**config.mk**
```make
export PLATFORM = ihp-sg13g2
export DESIGN_NAME = chaotic_map_gen
export DESIGN_NICKNAME = d
export VERILOG_FILES = /design/src/rtl/chaos_pkg.sv /design/src/rtl/chaos_lfsr16.sv /design/src/rtl/chaotic_map_gen.sv
export SDC_FILE = /design/constraint.sdc
export NUM_CORES = 1
export LEC_CHECK = 0
export BUFFER_PORTS_ARGS = -buffer_cell sg13g2_buf_2
export CAP_MARGIN = 25
export CORE_UTILIZATION = 38
export CTS_CLUSTER_DIAMETER = 100
export DETAILED_ROUTE_END_ITERATION = 7
export PLACE_DENSITY_LB_ADDON = 0.1
export SLEW_MARGIN = 10
export SYNTH_ARGS = -nofsm -noshare
export SYNTH_HDL_FRONTEND = slang
export SYNTH_SLANG_ARGS = --single-unit
```
**constraint.sdc**
```tcl
create_clock -name clk -period 3.05 [get_ports clk]
set_input_delay 0.4575 -clock clk [delete_from_list [all_inputs] [get_ports clk]]
set_output_delay 0.4575 -clock clk [all_outputs]
set_load 0.005 [all_outputs]
```
**src/rtl/chaos_pkg.sv**
```systemverilog
// Shared types and helpers for the logistic-map generator and its LFSR mixer.
package chaos_pkg;

    typedef enum logic [1:0] {
        IDLE = 2'd0,
        MUL1 = 2'd1,
        MUL2 = 2'd2,
        HOLD = 2'd3
    } state_t;

    localparam logic [15:0] LFSR_SEED = 16'hACE1;
    localparam logic [15:0] LFSR_TAPS = 16'hB400;

    // Full-width product then truncating shift; operands are zero-extended by the caller.
    function automatic logic [63:0] q_mul(input logic [63:0] a, input logic [63:0] b,
                                          input int unsigned frac);
        logic [63:0] prod;
        prod = a * b;
        return prod >> frac;
    endfunction

endpackage

```
**src/rtl/chaos_lfsr16.sv**
```systemverilog
// 16-bit Galois LFSR used to whiten the map output when LFSR_MIX_EN is defined.
module chaos_lfsr16
    import chaos_pkg::*;
(
    input  logic        clk,
    input  logic        reset,
    input  logic        load,
    input  logic        step,
    output logic [15:0] lfsr_out
);

    logic [15:0] lfsr_q;
    logic [15:0] lfsr_d;

    always_comb begin
        lfsr_d = lfsr_q;
        if (load) begin
            lfsr_d = LFSR_SEED;
        end else if (step) begin
            lfsr_d = {1'b0, lfsr_q[15:1]} ^ (lfsr_q[0] ? LFSR_TAPS : 16'h0000);
        end
    end

    always_ff @(posedge clk) begin
        if (reset) begin
            lfsr_q <= LFSR_SEED;
        end else begin
            lfsr_q <= lfsr_d;
        end
    end

    assign lfsr_out = lfsr_q;

endmodule

```
**src/rtl/chaotic_map_gen.sv**
```systemverilog
// Fixed-point logistic-map generator x' = r*x*(1-x) with burn-in, backpressure and stuck recovery.
// Optional output whitening with a 16-bit LFSR when LFSR_MIX_EN is defined.
module chaotic_map_gen
    import chaos_pkg::*;
#(
    parameter int WIDTH = 16,
    parameter int FRAC  = 8,
    parameter int BURN  = 0,
    parameter int KICK  = 1,
    parameter int CNT_W = 16
) (
    input  logic             clk,
    input  logic             reset,
    input  logic             start,
    input  logic [WIDTH-1:0] x_init,
    input  logic [WIDTH-1:0] r,
    output logic [WIDTH-1:0] out_data,
    output logic             out_valid,
    input  logic             out_ready,
    output logic             busy,
    output logic             stuck,
    output logic [CNT_W-1:0] iter_cnt
);

    localparam int               BURN_W = (BURN > 0) ? $clog2(BURN + 1) : 1;
    localparam logic [WIDTH-1:0] ONE    = WIDTH'(1) << FRAC;

    state_t             state_q, state_d;
    logic [WIDTH-1:0]   x_q, x_d;
    logic [WIDTH-1:0]   r_q, r_d;
    logic [WIDTH-1:0]   p1_q, p1_d;
    logic [BURN_W-1:0]  burn_q, burn_d;
    logic [CNT_W-1:0]   iter_q, iter_d;
    logic               valid_q, valid_d;
    logic               stuck_q, stuck_d;
    logic [WIDTH-1:0]   t;
    logic [WIDTH-1:0]   xn;
    logic               accept;

    // Clamp a widened result to the all-ones code when anything spills above WIDTH bits.
    function automatic logic [WIDTH-1:0] sat_w(input logic [63:0] v);
        if ((v >> WIDTH) != 64'd0) begin
            return '1;
        end
        return v[WIDTH-1:0];
    endfunction

    assign accept = valid_q & out_ready;

    always_comb begin
        t = (x_q <= ONE) ? (ONE - x_q) : '0;
    end

    always_comb begin
        state_d = state_q;
        x_d     = x_q;
        r_d     = r_q;
        p1_d    = p1_q;
        burn_d  = burn_q;
        iter_d  = iter_q;
        valid_d = valid_q;
        stuck_d = stuck_q;
        xn      = '0;

        case (state_q)
            IDLE: ;
            MUL1: begin
                p1_d    = sat_w(q_mul(64'(x_q), 64'(t), FRAC));
                state_d = MUL2;
            end
            MUL2: begin
                xn = sat_w(q_mul(64'(r_q), 64'(p1_q), FRAC));
                if (xn == '0) begin
                    xn      = WIDTH'(KICK);
                    stuck_d = 1'b1;
                end
                x_d = xn;
                if (burn_q != '0) begin
                    burn_d  = burn_q - 1'b1;
                    state_d = MUL1;
                end else begin
                    valid_d = 1'b1;
                    state_d = HOLD;
                end
            end
            HOLD: begin
                if (accept) begin
                    valid_d = 1'b0;
                    iter_d  = iter_q + 1'b1;
                    state_d = MUL1;
                end
            end
            default: state_d = IDLE;
        endcase

        // A start from any state aborts the iteration in flight and reloads.
        if (start) begin
            x_d     = x_init;
            r_d     = r;
            burn_d  = BURN_W'(BURN);
            iter_d  = '0;
            stuck_d = 1'b0;
            valid_d = 1'b0;
            state_d = MUL1;
        end
    end

    always_ff @(posedge clk) begin
        if (reset) begin
            state_q <= IDLE;
            x_q     <= '0;
            r_q     <= '0;
            p1_q    <= '0;
            burn_q  <= '0;
            iter_q  <= '0;
            valid_q <= 1'b0;
            stuck_q <= 1'b0;
        end else begin
            state_q <= state_d;
            x_q     <= x_d;
            r_q     <= r_d;
            p1_q    <= p1_d;
            burn_q  <= burn_d;
            iter_q  <= iter_d;
            valid_q <= valid_d;
            stuck_q <= stuck_d;
        end
    end

    assign out_valid = valid_q;
    assign busy      = (state_q != IDLE);
    assign stuck     = stuck_q;
    assign iter_cnt  = iter_q;

`ifdef LFSR_MIX_EN
    logic [15:0] lfsr;

    chaos_lfsr16 u_lfsr (
        .clk      (clk),
        .reset    (reset),
        .load     (start),
        .step     (accept),
        .lfsr_out (lfsr)
    );

    // Idle output stays at zero so the post-reset value is not the raw seed.
    assign out_data = (state_q == IDLE) ? x_q : (x_q ^ WIDTH'(lfsr));
`else
    assign out_data = x_q;
`endif

endmodule
```
== After elaboration in Yosys (flattened, before gate mapping) ==
Index checks and enable logic that the tools add are counted.

* Flip-flop bits (word level): 69
* Bits of input ports: 36

* Add/sub/neg operators: 3
* Multipliers: 2
* $lt $le $gt $ge: 1
* Equal/unequal tests: 6
* Mux-type cells: 21
* Bitwise operators: 1
* Reduce and logical (&&, ||, !) cells: 14

{| class="wikitable"
|+ Operators with widths
! kind !! number
|-
| $mux 16 || 9
|-
| $reduce_bool 64->1 || 2
|-
| $mul 16x16->32 || 2
|-
| $add 16x1->16 const B || 1
|-
| $le 16x9->1 const B || 1
|-
| $logic_not 16->1 || 1
|-
| $sub 9x16->16 const A || 1
|-
| $mux 1 || 8
|-
| $reduce_and 2->1 || 4
|-
| $pmux 2 s3 || 1
|-
| $reduce_bool 2->1 || 3
|-
| $eq 2x2->1 const B || 2
|-
| $mux 2 || 2
|-
| $ne 2x2->1 const B || 2
|-
| $reduce_bool 4->1 || 1
|-
| $ne 3x3->1 const B || 1
|-
| $reduce_and 3->1 || 1
|-
| $reduce_bool 3->1 || 1
|-
| $eq 2x1->1 const B || 1
|-
| $pmux 1 s2 || 1
|-
| $reduce_or 2->1 || 1
|-
| $and 1x1->1 || 1
|-
| $sub 1x1->1 const B || 1
|}

== Logic depth before layout (Yosys ltp) ==
Gate-level depths: netlist (run 1).

* Depth in word-level cells: 10
* Depth in mapped cells: 27
* Depth with buffers taken out: 19

== Worst setup path after synthesis (run 1) ==
OpenSTA, ideal clock, no wires.

* Path kind: reg-to-reg
* Start: register p1_q[6]
* End: register stuck_q, in the netlist stuck
* Library setup time: 0.126 ns
* Arrival time: 3.105 ns
* Data required time: 2.924 ns
* Path slack: -0.181 ns
* Stages on the path, launching flop included: 23
* Buffers on the path: 4
* Clock period less this slack: 3.231 ns
* Cells stage by stage: dfrbpq_1 -> buf_16 -> nand2_1 -> and2_1 -> o21ai_1 -> buf_2 -> xor2_1 -> xnor2_1 -> mux2_1 -> a221oi_1 -> xor2_1 -> xnor2_1 -> xnor2_1 -> nor3_1 -> a221oi_1 -> or2_1 -> buf_2 -> and2_1 -> buf_1 -> mux2_1 -> nor4_2 -> nand3_1 -> a21oi_1

* Word-level cells in the longest chain between the ends: 8

{| class="wikitable"
|+ Ends and longest elaborated chain
! item !! RTL line !! RTL
|-
| start, declared || chaotic_map_gen.sv:31 || <nowiki>logic [WIDTH-1:0] p1_q, p1_d;</nowiki>
|-
| start signal, assigned || chaotic_map_gen.sv:122 || <nowiki>p1_q <= p1_d;</nowiki>
|-
| $mul 16x16->32 * || chaos_pkg.sv:18 || <nowiki>prod = a * b;</nowiki>
|-
| $reduce_bool 64->1 || chaotic_map_gen.sv:42 || <nowiki>if ((v >> WIDTH) != 64'd0) begin</nowiki>
|-
| $mux 1 || chaotic_map_gen.sv:42 ||
|-
| $mux 1 || chaotic_map_gen.sv:65 || <nowiki>case (state_q)</nowiki>
|-
| $mux 16 * || chaotic_map_gen.sv:45 || <nowiki>return v[WIDTH-1:0];</nowiki>
|-
| $mux 16 * || chaotic_map_gen.sv:65 ||
|-
| $logic_not 16->1 * || chaotic_map_gen.sv:73 || <nowiki>if (xn == '0) begin</nowiki>
|-
| $reduce_and 2->1 (no source line) * || n/a ||
|-
| end signal, assigned || chaotic_map_gen.sv:126 || <nowiki>stuck_q <= stuck_d;</nowiki>
|-
| end, declared || chaotic_map_gen.sv:35 || <nowiki>logic stuck_q, stuck_d;</nowiki>
|}

Every way passes the cells marked *; elsewhere a longest branch is shown, timed or not. The select of a mux whose other input is x is not followed.
A chain may end at the register's enable or synchronous reset.

== Worst setup path after layout (run 1) ==
* Start: register p1_q[6]
* End: register x_q[0], in the netlist out_data[0]

* Word-level cells in the longest chain between the ends: 10

{| class="wikitable"
|+ Ends and longest elaborated chain
! item !! RTL line !! RTL
|-
| $mul 16x16->32 * || chaos_pkg.sv:18 ||
|-
| $reduce_bool 64->1 || chaotic_map_gen.sv:42 ||
|-
| $mux 1 || chaotic_map_gen.sv:42 ||
|-
| $mux 1 || chaotic_map_gen.sv:65 ||
|-
| $mux 16 * || chaotic_map_gen.sv:45 ||
|-
| $mux 16 * || chaotic_map_gen.sv:65 ||
|-
| $logic_not 16->1 || chaotic_map_gen.sv:73 ||
|-
| $mux 16 * || chaotic_map_gen.sv:73 ||
|-
| $mux 16 * || chaotic_map_gen.sv:65 ||
|-
| $mux 16 * || chaotic_map_gen.sv:97 || <nowiki>if (start) begin</nowiki>
|-
| end signal, assigned || chaotic_map_gen.sv:111 || <nowiki>x_q <= '0;</nowiki>
|-
| end signal, assigned || chaotic_map_gen.sv:120 || <nowiki>x_q <= x_d;</nowiki>
|-
| end, declared || chaotic_map_gen.sv:29 || <nowiki>logic [WIDTH-1:0] x_q, x_d;</nowiki>
|}

Marked as above.

==> summary.txt, run 1 <==
FINISH
---------------------------------------------------------------------------------
Count of inserted antenna diode cells                                           0
Net total in the final layout                                                2188
Post-Layout Inst Area                                                  0.0232 mm²
Filler cell count in the final layout                                        3068
Share of cells above drive strength 1                                       0.122
Layout Area Growth over Synthesis                                           27.0%

SETUP PATH
---------------------------------------------------------------------------------
Critical path data required time                                          3230 ps
Max FO, Critical Path                                                           8
Launching element type of the critical path                             flip-flop
CP arrival                                                                3480 ps
Worst setup EP type                                                     flip-flop
Path type of the worst setup path                                    flip-flop to flip-flop

LOGIC SYNTHESIS
---------------------------------------------------------------------------------
Dominant combinational cell family by area after synthesis           simple AND/OR/NAND/NOR gates
Proportion of synthesized chip area in sequential cells                     0.158
Post-synth cell types                                                          35
Synth warn                                                                      1
Xor-xnor portion of the synthesized cell area                               0.187
Synth area leaders                                                   dfrbpq_1, xnor2_1, nand2_1
Synthesis-stage register bit count                                             59
Share of the synthesized area in the top cell type                          0.158
Simple logic cell fraction of the synthesized area                          0.345
Netlist area before placement                                          0.0183 mm²
Complex-gate fraction of the synthesized area                               0.189
Post-synthesis mux area share                                              0.0228
Number of instances in the synthesized netlist                               1625
Synthesized area per cell                                                11.3 µm²
Library cell occupying the most area in the post-synthesis netlist       dfrbpq_1

DIE
---------------------------------------------------------------------------------
Core Rows                                                                      57
Total die area                                                         0.0648 mm²
Die Span X                                                                 254 µm
Starting density of the core                                                0.388
Tap cell count                                                                  0
Placeable core area                                                    0.0472 mm²
Number of I/O pins                                                             71
Die boundary height                                                        254 µm

GLOBAL ROUTE
---------------------------------------------------------------------------------
First-pass GRT wire length                                                72.9 mm
Total congestion overflow after global routing                                  0
Tot GR Track Use                                                           0.0927
Number of global-route vias before repair                                   12000
Antenna violations before repair                                                1
Largest net degree at the start of global routing                              17

ROUTE
---------------------------------------------------------------------------------
DRC viols                                                                       0
Count of vias placed by the detailed router                                 11900
Drt via density                                                              5.52
Metal3 wire length                                                        19.2 mm
Iteration-0 DRC Markers                                                       561
Count of TritonRoute iterations in the first routing pass                       5
Metal4 Routed Length                                                      1.42 mm
Routed length per instance                                                20.8 µm
Antenna Violating Nets Remaining                                                0
Detailed-routing wirelength on Metal2                                     24.3 mm
Routed wire length                                                        44.9 mm

CTS
---------------------------------------------------------------------------------
Sink count of the clock tree                                                   59
Clock insertion delay at the later pin of the skew report                  310 ps
Num CTS Buffers                                                                17
H-tree level count                                                              4
Hold bufs inserted after CTS                                                    0
CTS tree                                                                     done
Buffer depth of the longest clock path                                          2
Clock-pin slew on the worst setup and hold paths                            30 ps
CTS root buf                                                                buf_8

TIMING
---------------------------------------------------------------------------------
Worst Slack Setup Final                                                   -253 ps
Final Max Slew Viols                                                            0
Slew at the pin closest to its max-slew limit                              367 ps
Final Hold Fails                                                                0
Pins over their fanout limit                                                    1
Worst Skew                                                                11.6 ps
Tightest slew margin relative to the limit                                  0.854
Post-route fraction of the period consumed by the critical path              1.08
Final worst path period need                                              3300 ps
Timing-limited maximum frequency                                          303 MHz
Setup repair after global routing missed its margin                          true
Finish-stage setup viols                                                        9
Aggregate negative setup slack                                           -1200 ps

RUN
---------------------------------------------------------------------------------
Maximum Capacitance Violations                                                  0

PLACED DESIGN
---------------------------------------------------------------------------------
Post-DP HPWL                                                              36.4 mm
Gp weighted congestion                                                      0.505
Placed cell areas                                                      0.0215 mm²
Port Buffer Count                                                              70

RUN STATUS
---------------------------------------------------------------------------------
Outcome                                                              finished with violations
Violated checks                                                      fanout limit, setup timing

POWER AND IR DROP
---------------------------------------------------------------------------------
Standby leakage power                                                     1570 nW
Total power per unit cell area                                         122 mW/mm²
Peak supply drop                                                          5.39 mV

MIN PATH
---------------------------------------------------------------------------------
Hold/Removal Path Class                                              flip-flop to flip-flop

[timing repair]
action,in CTS,in global routing
setup buffers,57,33
pin swaps,78,69
endpoints found under the setup margin,11,19
resized for setup,35,53
[power breakdown]
group	internal [mW]	switching, mW	total [mW]
Sequential	1.08	0.0239	1.11
Combinational	0.231	0.307	0.539
Clock	0.823	0.362	1.19
[cells in the final DEF (no fill, tap or decap), types with 25 or more instances in the layout]
| cell | netlist | routed |
|---|---|---|
| xor2_1 | 73 | 73 |
| tiehi | 1 | 59 |
| nand3_1 | 58 | 58 |
| and2_1 | 34 | 31 |
| a221oi_1 | 26 | 26 |
| dfrbpq_1 | 59 | 50 |
| nand2b_1 | 55 | 55 |
| nand2_2 | 12 | 25 |
| buf_2 | 22 | 142 |
| buf_1 | 118 | 462 |
| or2_1 | 30 | 28 |
| nand2_1 | 248 | 235 |
| inv_1 | 38 | 43 |
| nor3_1 | 43 | 35 |
| a21oi_1 | 130 | 114 |
| o21ai_1 | 126 | 126 |
| a21o_1 | 27 | 26 |
| a22oi_1 | 30 | 30 |
| nor2_1 | 184 | 176 |
| xnor2_1 | 163 | 163 |
[cells by family (layout without fill, tap and decap cells)]
logic type / count (synthesis) / count (layout)
AO/OA/AOI/OAI: 345 / 345
XOR/XNOR: 236 / 236
buffers and inverters: 204 / 685
flip-flops: 59 / 59
multiplexers: 23 / 23
other: 1 / 59
AND/OR/NAND/NOR: 757 / 757
[Yosys cell counts]
master / instances
nand2_1: 248
nor2_1: 184
xnor2_1: 163
a21oi_1: 130
o21ai_1: 126
buf_1: 118
xor2_1: 73
dfrbpq_1: 59
nand3_1: 58
nand2b_1: 55
nor3_1: 43
inv_1: 38
and2_1: 34
a22oi_1: 30
or2_1: 30
a21o_1: 27
a221oi_1: 26
nor2b_1: 25
mux2_1: 23
nand4_1: 23
buf_2: 22
buf_8: 14
nand2_2: 12
buf_4: 11
and3_1: 10
nand3b_1: 10
nor4_1: 10
or3_1: 8
a21oi_2: 6
and4_1: 3
or4_1: 2
buf_16: 1
nor4_2: 1
or3_2: 1
tiehi: 1
[registers in the layout (all words and copies together) (netlist names)]
| signal | count |
|---|---|
| stuck | 1 |
| out_data | 16 |
| r_q | 16 |
| state_q | 2 |
| iter_cnt | 16 |
| out_valid | 1 |
| p1_q | 7 |
[layout make-up]
type                       count  area, µm²  share of cell area
multi-input combinational   1361      13900               0.596
timing repair buffer         616       5000               0.215
sequential                    59       2910               0.125
clock buffer                  26        815              0.0350
tie                           59        428              0.0184
inverter                      38        207             0.00890
clock inverter                 5       27.2             0.00117
[through the flow]
stage | std cells | power [mW] | hold WS [ps] | setup WS, ps | util
CTS | 2146 | 2.84 | 298 | -160 | 0.485
detailed placement | 2063 | 1.62 | 313 | -297 | 0.456
global route | 2164 | 2.97 | 273 | -566 | 0.493
floorplan | 1683 | 1.46 | 278 | -92.2 | -
global placement | 2063 | 1.62 | 307 | -229 | 0.456
finish | 2164 | 2.83 | 322 | -253 | 0.493
[worst paths after layout]
path	slack, ps	cells past startpoint	end	from
min	320	2	out_valid	out_valid
max reg2reg	-250	23	out_data[0]	p1_q[6]
max	-250	23	out_data[0]	p1_q[6]
min reg2reg	320	2	out_valid	out_valid
[per-layer routing]
layer	GRT usage	share of wire
Metal4	0	0.032
Metal3	0.145	0.43
Metal5	0	0.000089
Metal2	0.235	0.54
[critical path, cell delays in order (launching register included)]
cell      delay [ps]
dfrbpq_2         230
buf_1            100
nand2_2           70
and2_1            80
o21ai_1          140
xor2_1           180
buf_2            120
xnor2_1          140
mux2_1           200
a221oi_1          90
buf_2            130
xor2_1           120
xnor2_1          210
nand3b_1         140
nand3b_1         100
a221oi_1         150
buf_2            120
or2_1            100
a21o_1           150
a21o_1           140
nand3_1          120
nor4_2           170
a21oi_2          100
o21ai_1           90
Power figures use the tool's default switching activity.
==> run 2, diff against run 1 <==
Settings changed: PLACE_DENSITY_LB_ADDON 0.1 to unset.
==> run 2 against run 1 <==
The flow still finishes with violations (fanout limit, setup timing). Final cell count shrank 2.8%. Power shrank 2.6%. Clock skew grew 8.2 ps. Clock power shrank 6%. Sequential share of layout area grew 0.33 points. Sequential power is essentially flat. Routed wire length shrank 2.4%.
==> summary.txt, run 2 (synthesized netlist as in run 1, its figures left out) <==
ROUTE
-------------------------------------------------------------------------------------
Iteration-0 DRC Markers                                                           673
Metal4 Routed Length                                                          2.03 mm
Count of vias placed by the detailed router                                     12000
Antenna Violating Nets Remaining                                                    0
Routed wire length                                                            43.8 mm
Metal3 wire length                                                            17.7 mm
DRC viols                                                                           0
Detailed-routing wirelength on Metal2                                         24.0 mm
Routed length per instance                                                    20.8 µm
Drt via density                                                                  5.73
Count of TritonRoute iterations in the first routing pass                           5

TIMING
-------------------------------------------------------------------------------------
Worst-case hold slack                                                          325 ps
Final Max Slew Viols                                                                0
Worst Skew                                                                    19.8 ps
Timing-limited maximum frequency                                              303 MHz
Worst Slack Setup Final                                                       -246 ps
Slew at the pin closest to its max-slew limit                                  491 ps
Setup repair after global routing missed its margin                              true
Post-route fraction of the period consumed by the critical path                  1.08
Pins over their fanout limit                                                        1
Final Hold Fails                                                                    0
Aggregate negative setup slack                                               -1710 ps
Finish-stage setup viols                                                           11
Tightest slew margin relative to the limit                                      0.804
Final worst path period need                                                  3300 ps

CTS
-------------------------------------------------------------------------------------
CTS tree                                                                         done
Clock insertion delay at the later pin of the skew report                      310 ps
Sink count of the clock tree                                                       59
H-tree level count                                                                  4
Hold bufs inserted after CTS                                                        0
Buffer depth of the longest clock path                                              2
Clock-pin slew on the worst setup and hold paths                                30 ps
CTS root buf                                                                    buf_8
Num CTS Buffers                                                                    17

DIE
-------------------------------------------------------------------------------------
Die boundary height                                                            254 µm
Starting density of the core                                                    0.388
Die Span X                                                                     254 µm
Placeable core area                                                        0.0472 mm²
Number of I/O pins                                                                 71
Tap cell count                                                                      0
Core Rows                                                                          57
Total die area                                                             0.0648 mm²

FINISH
-------------------------------------------------------------------------------------
Count of inserted antenna diode cells                                               0
Most frequent standard cell in the layout excluding fill and tap cells          buf_1
Core utilization of the finished layout                                         0.481
Share of cells above drive strength 1                                           0.119
Layout Area Growth over Synthesis                                               23.9%
Net total in the final layout                                                    2136
Most frequent cells in the layout                                        buf_1, nand2_1, nor2_1
Finished Layout Cells                                                            2103

PLACED DESIGN
-------------------------------------------------------------------------------------
Gp weighted congestion                                                          0.508
Cells after DPL                                                                  2039
Port Buffer Count                                                                  70
Post-DP HPWL                                                                  35.7 mm

GLOBAL ROUTE
-------------------------------------------------------------------------------------
Number of global-route vias before repair                                       11600
Tot GR Track Use                                                               0.0888
Antenna violations before repair                                                    0
Largest net degree at the start of global routing                                  17
First-pass GRT wire length                                                    70.1 mm
Total congestion overflow after global routing                                      0

RUN STATUS
-------------------------------------------------------------------------------------
Outcome                                                                  finished with violations
Violated checks                                                          fanout limit, setup timing

POWER AND IR DROP
-------------------------------------------------------------------------------------
Post-layout power                                                             2.76 mW
Standby leakage power                                                         1620 nW
Peak supply drop                                                              5.70 mV
Total power per unit cell area                                             122 mW/mm²

SETUP PATH
-------------------------------------------------------------------------------------
End of the worst register-to-register path                                out_data[0]
Critical path data required time                                              3230 ps
Delay contributed by the slowest stage of the critical path                    220 ps
Max FO, Critical Path                                                               5
Critical Path, Cell by Cell                                              buf_8 > nand2_2 > xor2_1 > xnor2_1 > xor2_1 > xnor2_1 > mux2_1 > a221oi_1 > buf_2 > xor2_1 > xnor2_1 > buf_2 > xnor2_1 > nor3_2 > a221oi_1 > buf_2 > a21oi_2 > o21ai_1 > a21oi_1 > xor2_1 > nor4_2 > a21oi_1 > o21ai_1
CP arrival                                                                    3470 ps
Launching element type of the critical path                                 flip-flop
Worst setup EP type                                                         flip-flop
Path type of the worst setup path                                        flip-flop to flip-flop
Depth of the worst register-to-register path                                       23
Reg2Reg Launch Point                                                          p1_q[6]
Worst setup slack for register-to-register paths                              -250 ps
Slowest cell on the critical path                                            dfrbpq_2

MIN PATH
-------------------------------------------------------------------------------------
Endpoint, Worst Hold                                                          r_q[14]
Hold wc startpoint                                                              r[14]
Hold Path Depth                                                                     3
Hold/Removal Path Class                                                  input pin to flip-flop

RUN
-------------------------------------------------------------------------------------
Maximum Capacitance Violations                                                      0

## run 2: how the worst max path moves through the flow
stage,from,to,slack [ps],cells past startpoint
final,p1_q[6],out_data[0],-250,23
after global placement,p1_q[2],out_data[0],-230,24
after detailed placement,p1_q[2],out_data[0],-320,22
after global routing,p1_q[6],out_data[0],-450,23
after CTS,p1_q[6],out_data[0],-210,23
after floorplan,p1_q[6],out_data[0],-90,22
## run 2: power by group
group,internal (mW),switching [mW]
registers,1.08,0.0240
clock network,0.790,0.329
logic,0.225,0.306
total,2.10,0.659
## run 2: cell type report
class                   instances  area (µm²)
inverters                      38         207
clock buffers                  17         749
tie cells                      59         428
fillers                      3000       24500
flip-flops and latches         59        2910
multi-input cells            1361       13800
clock inverters                 5        27.2
repair buffers                564        4550
## run 2: routing by layer
metal / GRT usage / share of wire
Metal2: 0.231 / 0.55
Metal3: 0.132 / 0.40
Metal4: 0.00281 / 0.046
Metal5: 0 / 0.0026
## run 2: stage by stage
stage	area, µm²	setup WS (ps)
after global routing	22700	-449
after CTS	22300	-214
final	22700	-246
after detailed placement	21300	-324
after floorplan	18700	-92.2
after global placement	21300	-229
## run 2: repair_timing
action,in CTS,in global routing
setup endpoints to repair,13,17
resized for setup,23,59
pin swaps,37,52
hold endpoints to repair,0,0
setup buffers,23,23
## run 2: worst max-delay path, delay by kind of cell (launching register included)
family,cells,cell delay [ps]
muxes,1,200
buffers and inverters,4,480
AOI/OAI and AO/OA,7,870
and+or+nand+nor,3,280
xor gates and xnor gates,8,1130
DFF,1,220
==> run 3, diff against run 2 <==
Settings changed: RECOVER_POWER set to 50.
==> run 3 against run 2 <==
The run still ends with fanout limit, setup timing unresolved. Global-route usage unchanged. Die area unchanged. Worst setup slack got worse by 0.80 ps. Final cell count unchanged. Clock power barely moved. Critical path depth did not move. Register-to-register slack about the same. Routed wire length unchanged. Sequential cell count unchanged. Largest cell class unchanged. Highest routed layer unchanged.
==> summary.txt, run 3 (synthesized netlist as in run 1, its figures left out) <==
GLOBAL ROUTE
-------------------------------------------------------------------------------------
Largest net degree at the start of global routing                                  17
Tot GR Track Use                                                               0.0888
Antenna violations before repair                                                    0
First-pass GRT wire length                                                    70.1 mm
Total congestion overflow after global routing                                      0
Number of global-route vias before repair                                       11600

SETUP PATH
-------------------------------------------------------------------------------------
Reg2Reg Launch Point                                                          p1_q[6]
Delay contributed by the slowest stage of the critical path                    220 ps
Path type of the worst setup path                                        flip-flop to flip-flop
Worst setup EP type                                                         flip-flop
Launching element type of the critical path                                 flip-flop
End of the worst register-to-register path                                out_data[0]
Depth of the worst register-to-register path                                       23
CP arrival                                                                    3470 ps
Worst setup slack for register-to-register paths                              -250 ps
Critical Path, Cell by Cell                                              buf_8 > nand2_2 > xor2_1 > xnor2_1 > xor2_1 > xnor2_1 > mux2_1 > a221oi_1 > buf_2 > xor2_1 > xnor2_1 > buf_2 > xnor2_1 > nor3_2 > a221oi_1 > buf_2 > a21oi_2 > o21ai_1 > a21oi_1 > xor2_1 > nor4_2 > a21oi_1 > o21ai_1
Worst setup path endpoint                                                 out_data[0]
Max FO, Critical Path                                                               5
Slowest cell on the critical path                                            dfrbpq_2
Beginning of the critical path                                                p1_q[6]
Critical path data required time                                              3230 ps

DIE
-------------------------------------------------------------------------------------
Tap cell count                                                                      0
Starting density of the core                                                    0.388
Core Rows                                                                          57
Die boundary height                                                            254 µm
Die Span X                                                                     254 µm
Placeable core area                                                        0.0472 mm²
Number of I/O pins                                                                 71
Total die area                                                             0.0648 mm²

CTS
-------------------------------------------------------------------------------------
Clock-pin slew on the worst setup and hold paths                                30 ps
CTS root buf                                                                    buf_8
Hold bufs inserted after CTS                                                        0
Clock insertion delay at the later pin of the skew report                      310 ps
CTS tree                                                                         done
Num CTS Buffers                                                                    17
Sink count of the clock tree                                                       59
Buffer depth of the longest clock path                                              2
H-tree level count                                                                  4

FINISH
-------------------------------------------------------------------------------------
Most frequent cells in the layout                                        buf_1, nand2_1, nor2_1
Most frequent standard cell in the layout excluding fill and tap cells          buf_1
Share of cells above drive strength 1                                           0.106
Layout Area Growth over Synthesis                                               23.6%
Count of inserted antenna diode cells                                               0
Net total in the final layout                                                    2136
Post-Layout Inst Area                                                      0.0226 mm²

TIMING
-------------------------------------------------------------------------------------
Final worst path period need                                                  3300 ps
Finish-stage setup viols                                                           11
Worst-case hold slack                                                          327 ps
Setup repair after global routing missed its margin                              true
Worst Slack Setup Final                                                       -247 ps
Final Hold Fails                                                                    0
Pins over their fanout limit                                                        1
Final Max Slew Viols                                                                0
Post-route fraction of the period consumed by the critical path                  1.08
Slew at the pin closest to its max-slew limit                                  498 ps
Timing-limited maximum frequency                                              303 MHz
Worst Skew                                                                    17.3 ps
Aggregate negative setup slack                                               -1700 ps
Tightest slew margin relative to the limit                                      0.802

ROUTE
-------------------------------------------------------------------------------------
Count of TritonRoute iterations in the first routing pass                           5
Highest metal layer with signal wires                                          Metal5
Drt via density                                                                  5.74
Antenna Violating Nets Remaining                                                    0
Count of vias placed by the detailed router                                     12100
DRC viols                                                                           0
Metal4 Routed Length                                                          2.25 mm
Iteration-0 DRC Markers                                                           712
Routed wire length                                                            43.8 mm
Metal3 wire length                                                            17.8 mm
Detailed-routing wirelength on Metal2                                         23.7 mm
Routed length per instance                                                    20.8 µm

POWER AND IR DROP
-------------------------------------------------------------------------------------
Peak supply drop                                                              5.72 mV
Standby leakage power                                                         1620 nW
Total power per unit cell area                                             122 mW/mm²
Post-layout power                                                             2.76 mW

PLACED DESIGN
-------------------------------------------------------------------------------------
Port Buffer Count                                                                  70
Post-DP HPWL                                                                  35.7 mm
Gp weighted congestion                                                          0.508
Placed cell areas                                                          0.0213 mm²

RUN STATUS
-------------------------------------------------------------------------------------
Outcome                                                                  finished with violations
Violated checks                                                          fanout limit, setup timing

MIN PATH
-------------------------------------------------------------------------------------
Hold/Removal Path Class                                                  flip-flop to flip-flop

RUN
-------------------------------------------------------------------------------------
Maximum Capacitance Violations                                                      0

run 3: critical path: cells and delay by family, from the launching register on:
| family | cells | cell delay, ps |
|---|---|---|
| XOR/XNOR | 8 | 1130 |
| buffers and inverters | 4 | 470 |
| AO/OA/AOI/OAI | 7 | 880 |
| AND/OR/NAND/NOR | 3 | 280 |
| multiplexers | 1 | 200 |
| flip-flops | 1 | 220 |
run 3: through the flow:
step	cells	setup slack, ps	utilization
4_1_cts	2084	-214	0.473
6_report	2103	-247	0.480
2_1_floorplan	1683	-92.2	-
3_3_place_gp	2039	-229	0.451
5_1_grt	2103	-449	0.480
3_5_place_dp	2039	-324	0.451
run 3: how the worst min path moves through the flow:
stage | startpoint | to | slack, ps | cells past startpoint
6_report | p1_q[0] | p1_q[0] | 330 | 2
5_1_grt | x_init[8] | out_data[8] | 270 | 3
4_1_cts | x_init[1] | out_data[1] | 310 | 3
3_5_place_dp | p1_q[0] | p1_q[0] | 310 | 2
3_3_place_gp | p1_q[0] | p1_q[0] | 310 | 2
2_1_floorplan | stuck | stuck | 280 | 2
run 3: report_power, final:
| part | switching, mW | total (mW) | internal, mW |
|---|---|---|---|
| clock | 0.329 | 1.12 | 0.789 |
| combinational | 0.306 | 0.530 | 0.224 |
| sequential | 0.0241 | 1.11 | 1.08 |
run 3: per-layer routing:
metal,track usage,vias to the layer above
Metal5,0,-
Metal4,0.00281,10
Metal3,0.132,360
Metal2,0.231,5395
Metal1,-,6316
run 3: cell type report:
cell class              count  area [µm²]
multi-input cells        1361       13800
clock buffers              17         749
tie cells                  59         428
fillers                  3009       24500
repair buffers            564        4500
flip-flops and latches     59        2910
inverters                  38         207
clock inverters             5        27.2
run 3: repair_timing:
action | in CTS | in global routing
setup buffers | 23 | 23
pin swaps | 37 | 52
resized for setup | 23 | 59
endpoints found under the setup margin | 13 | 17
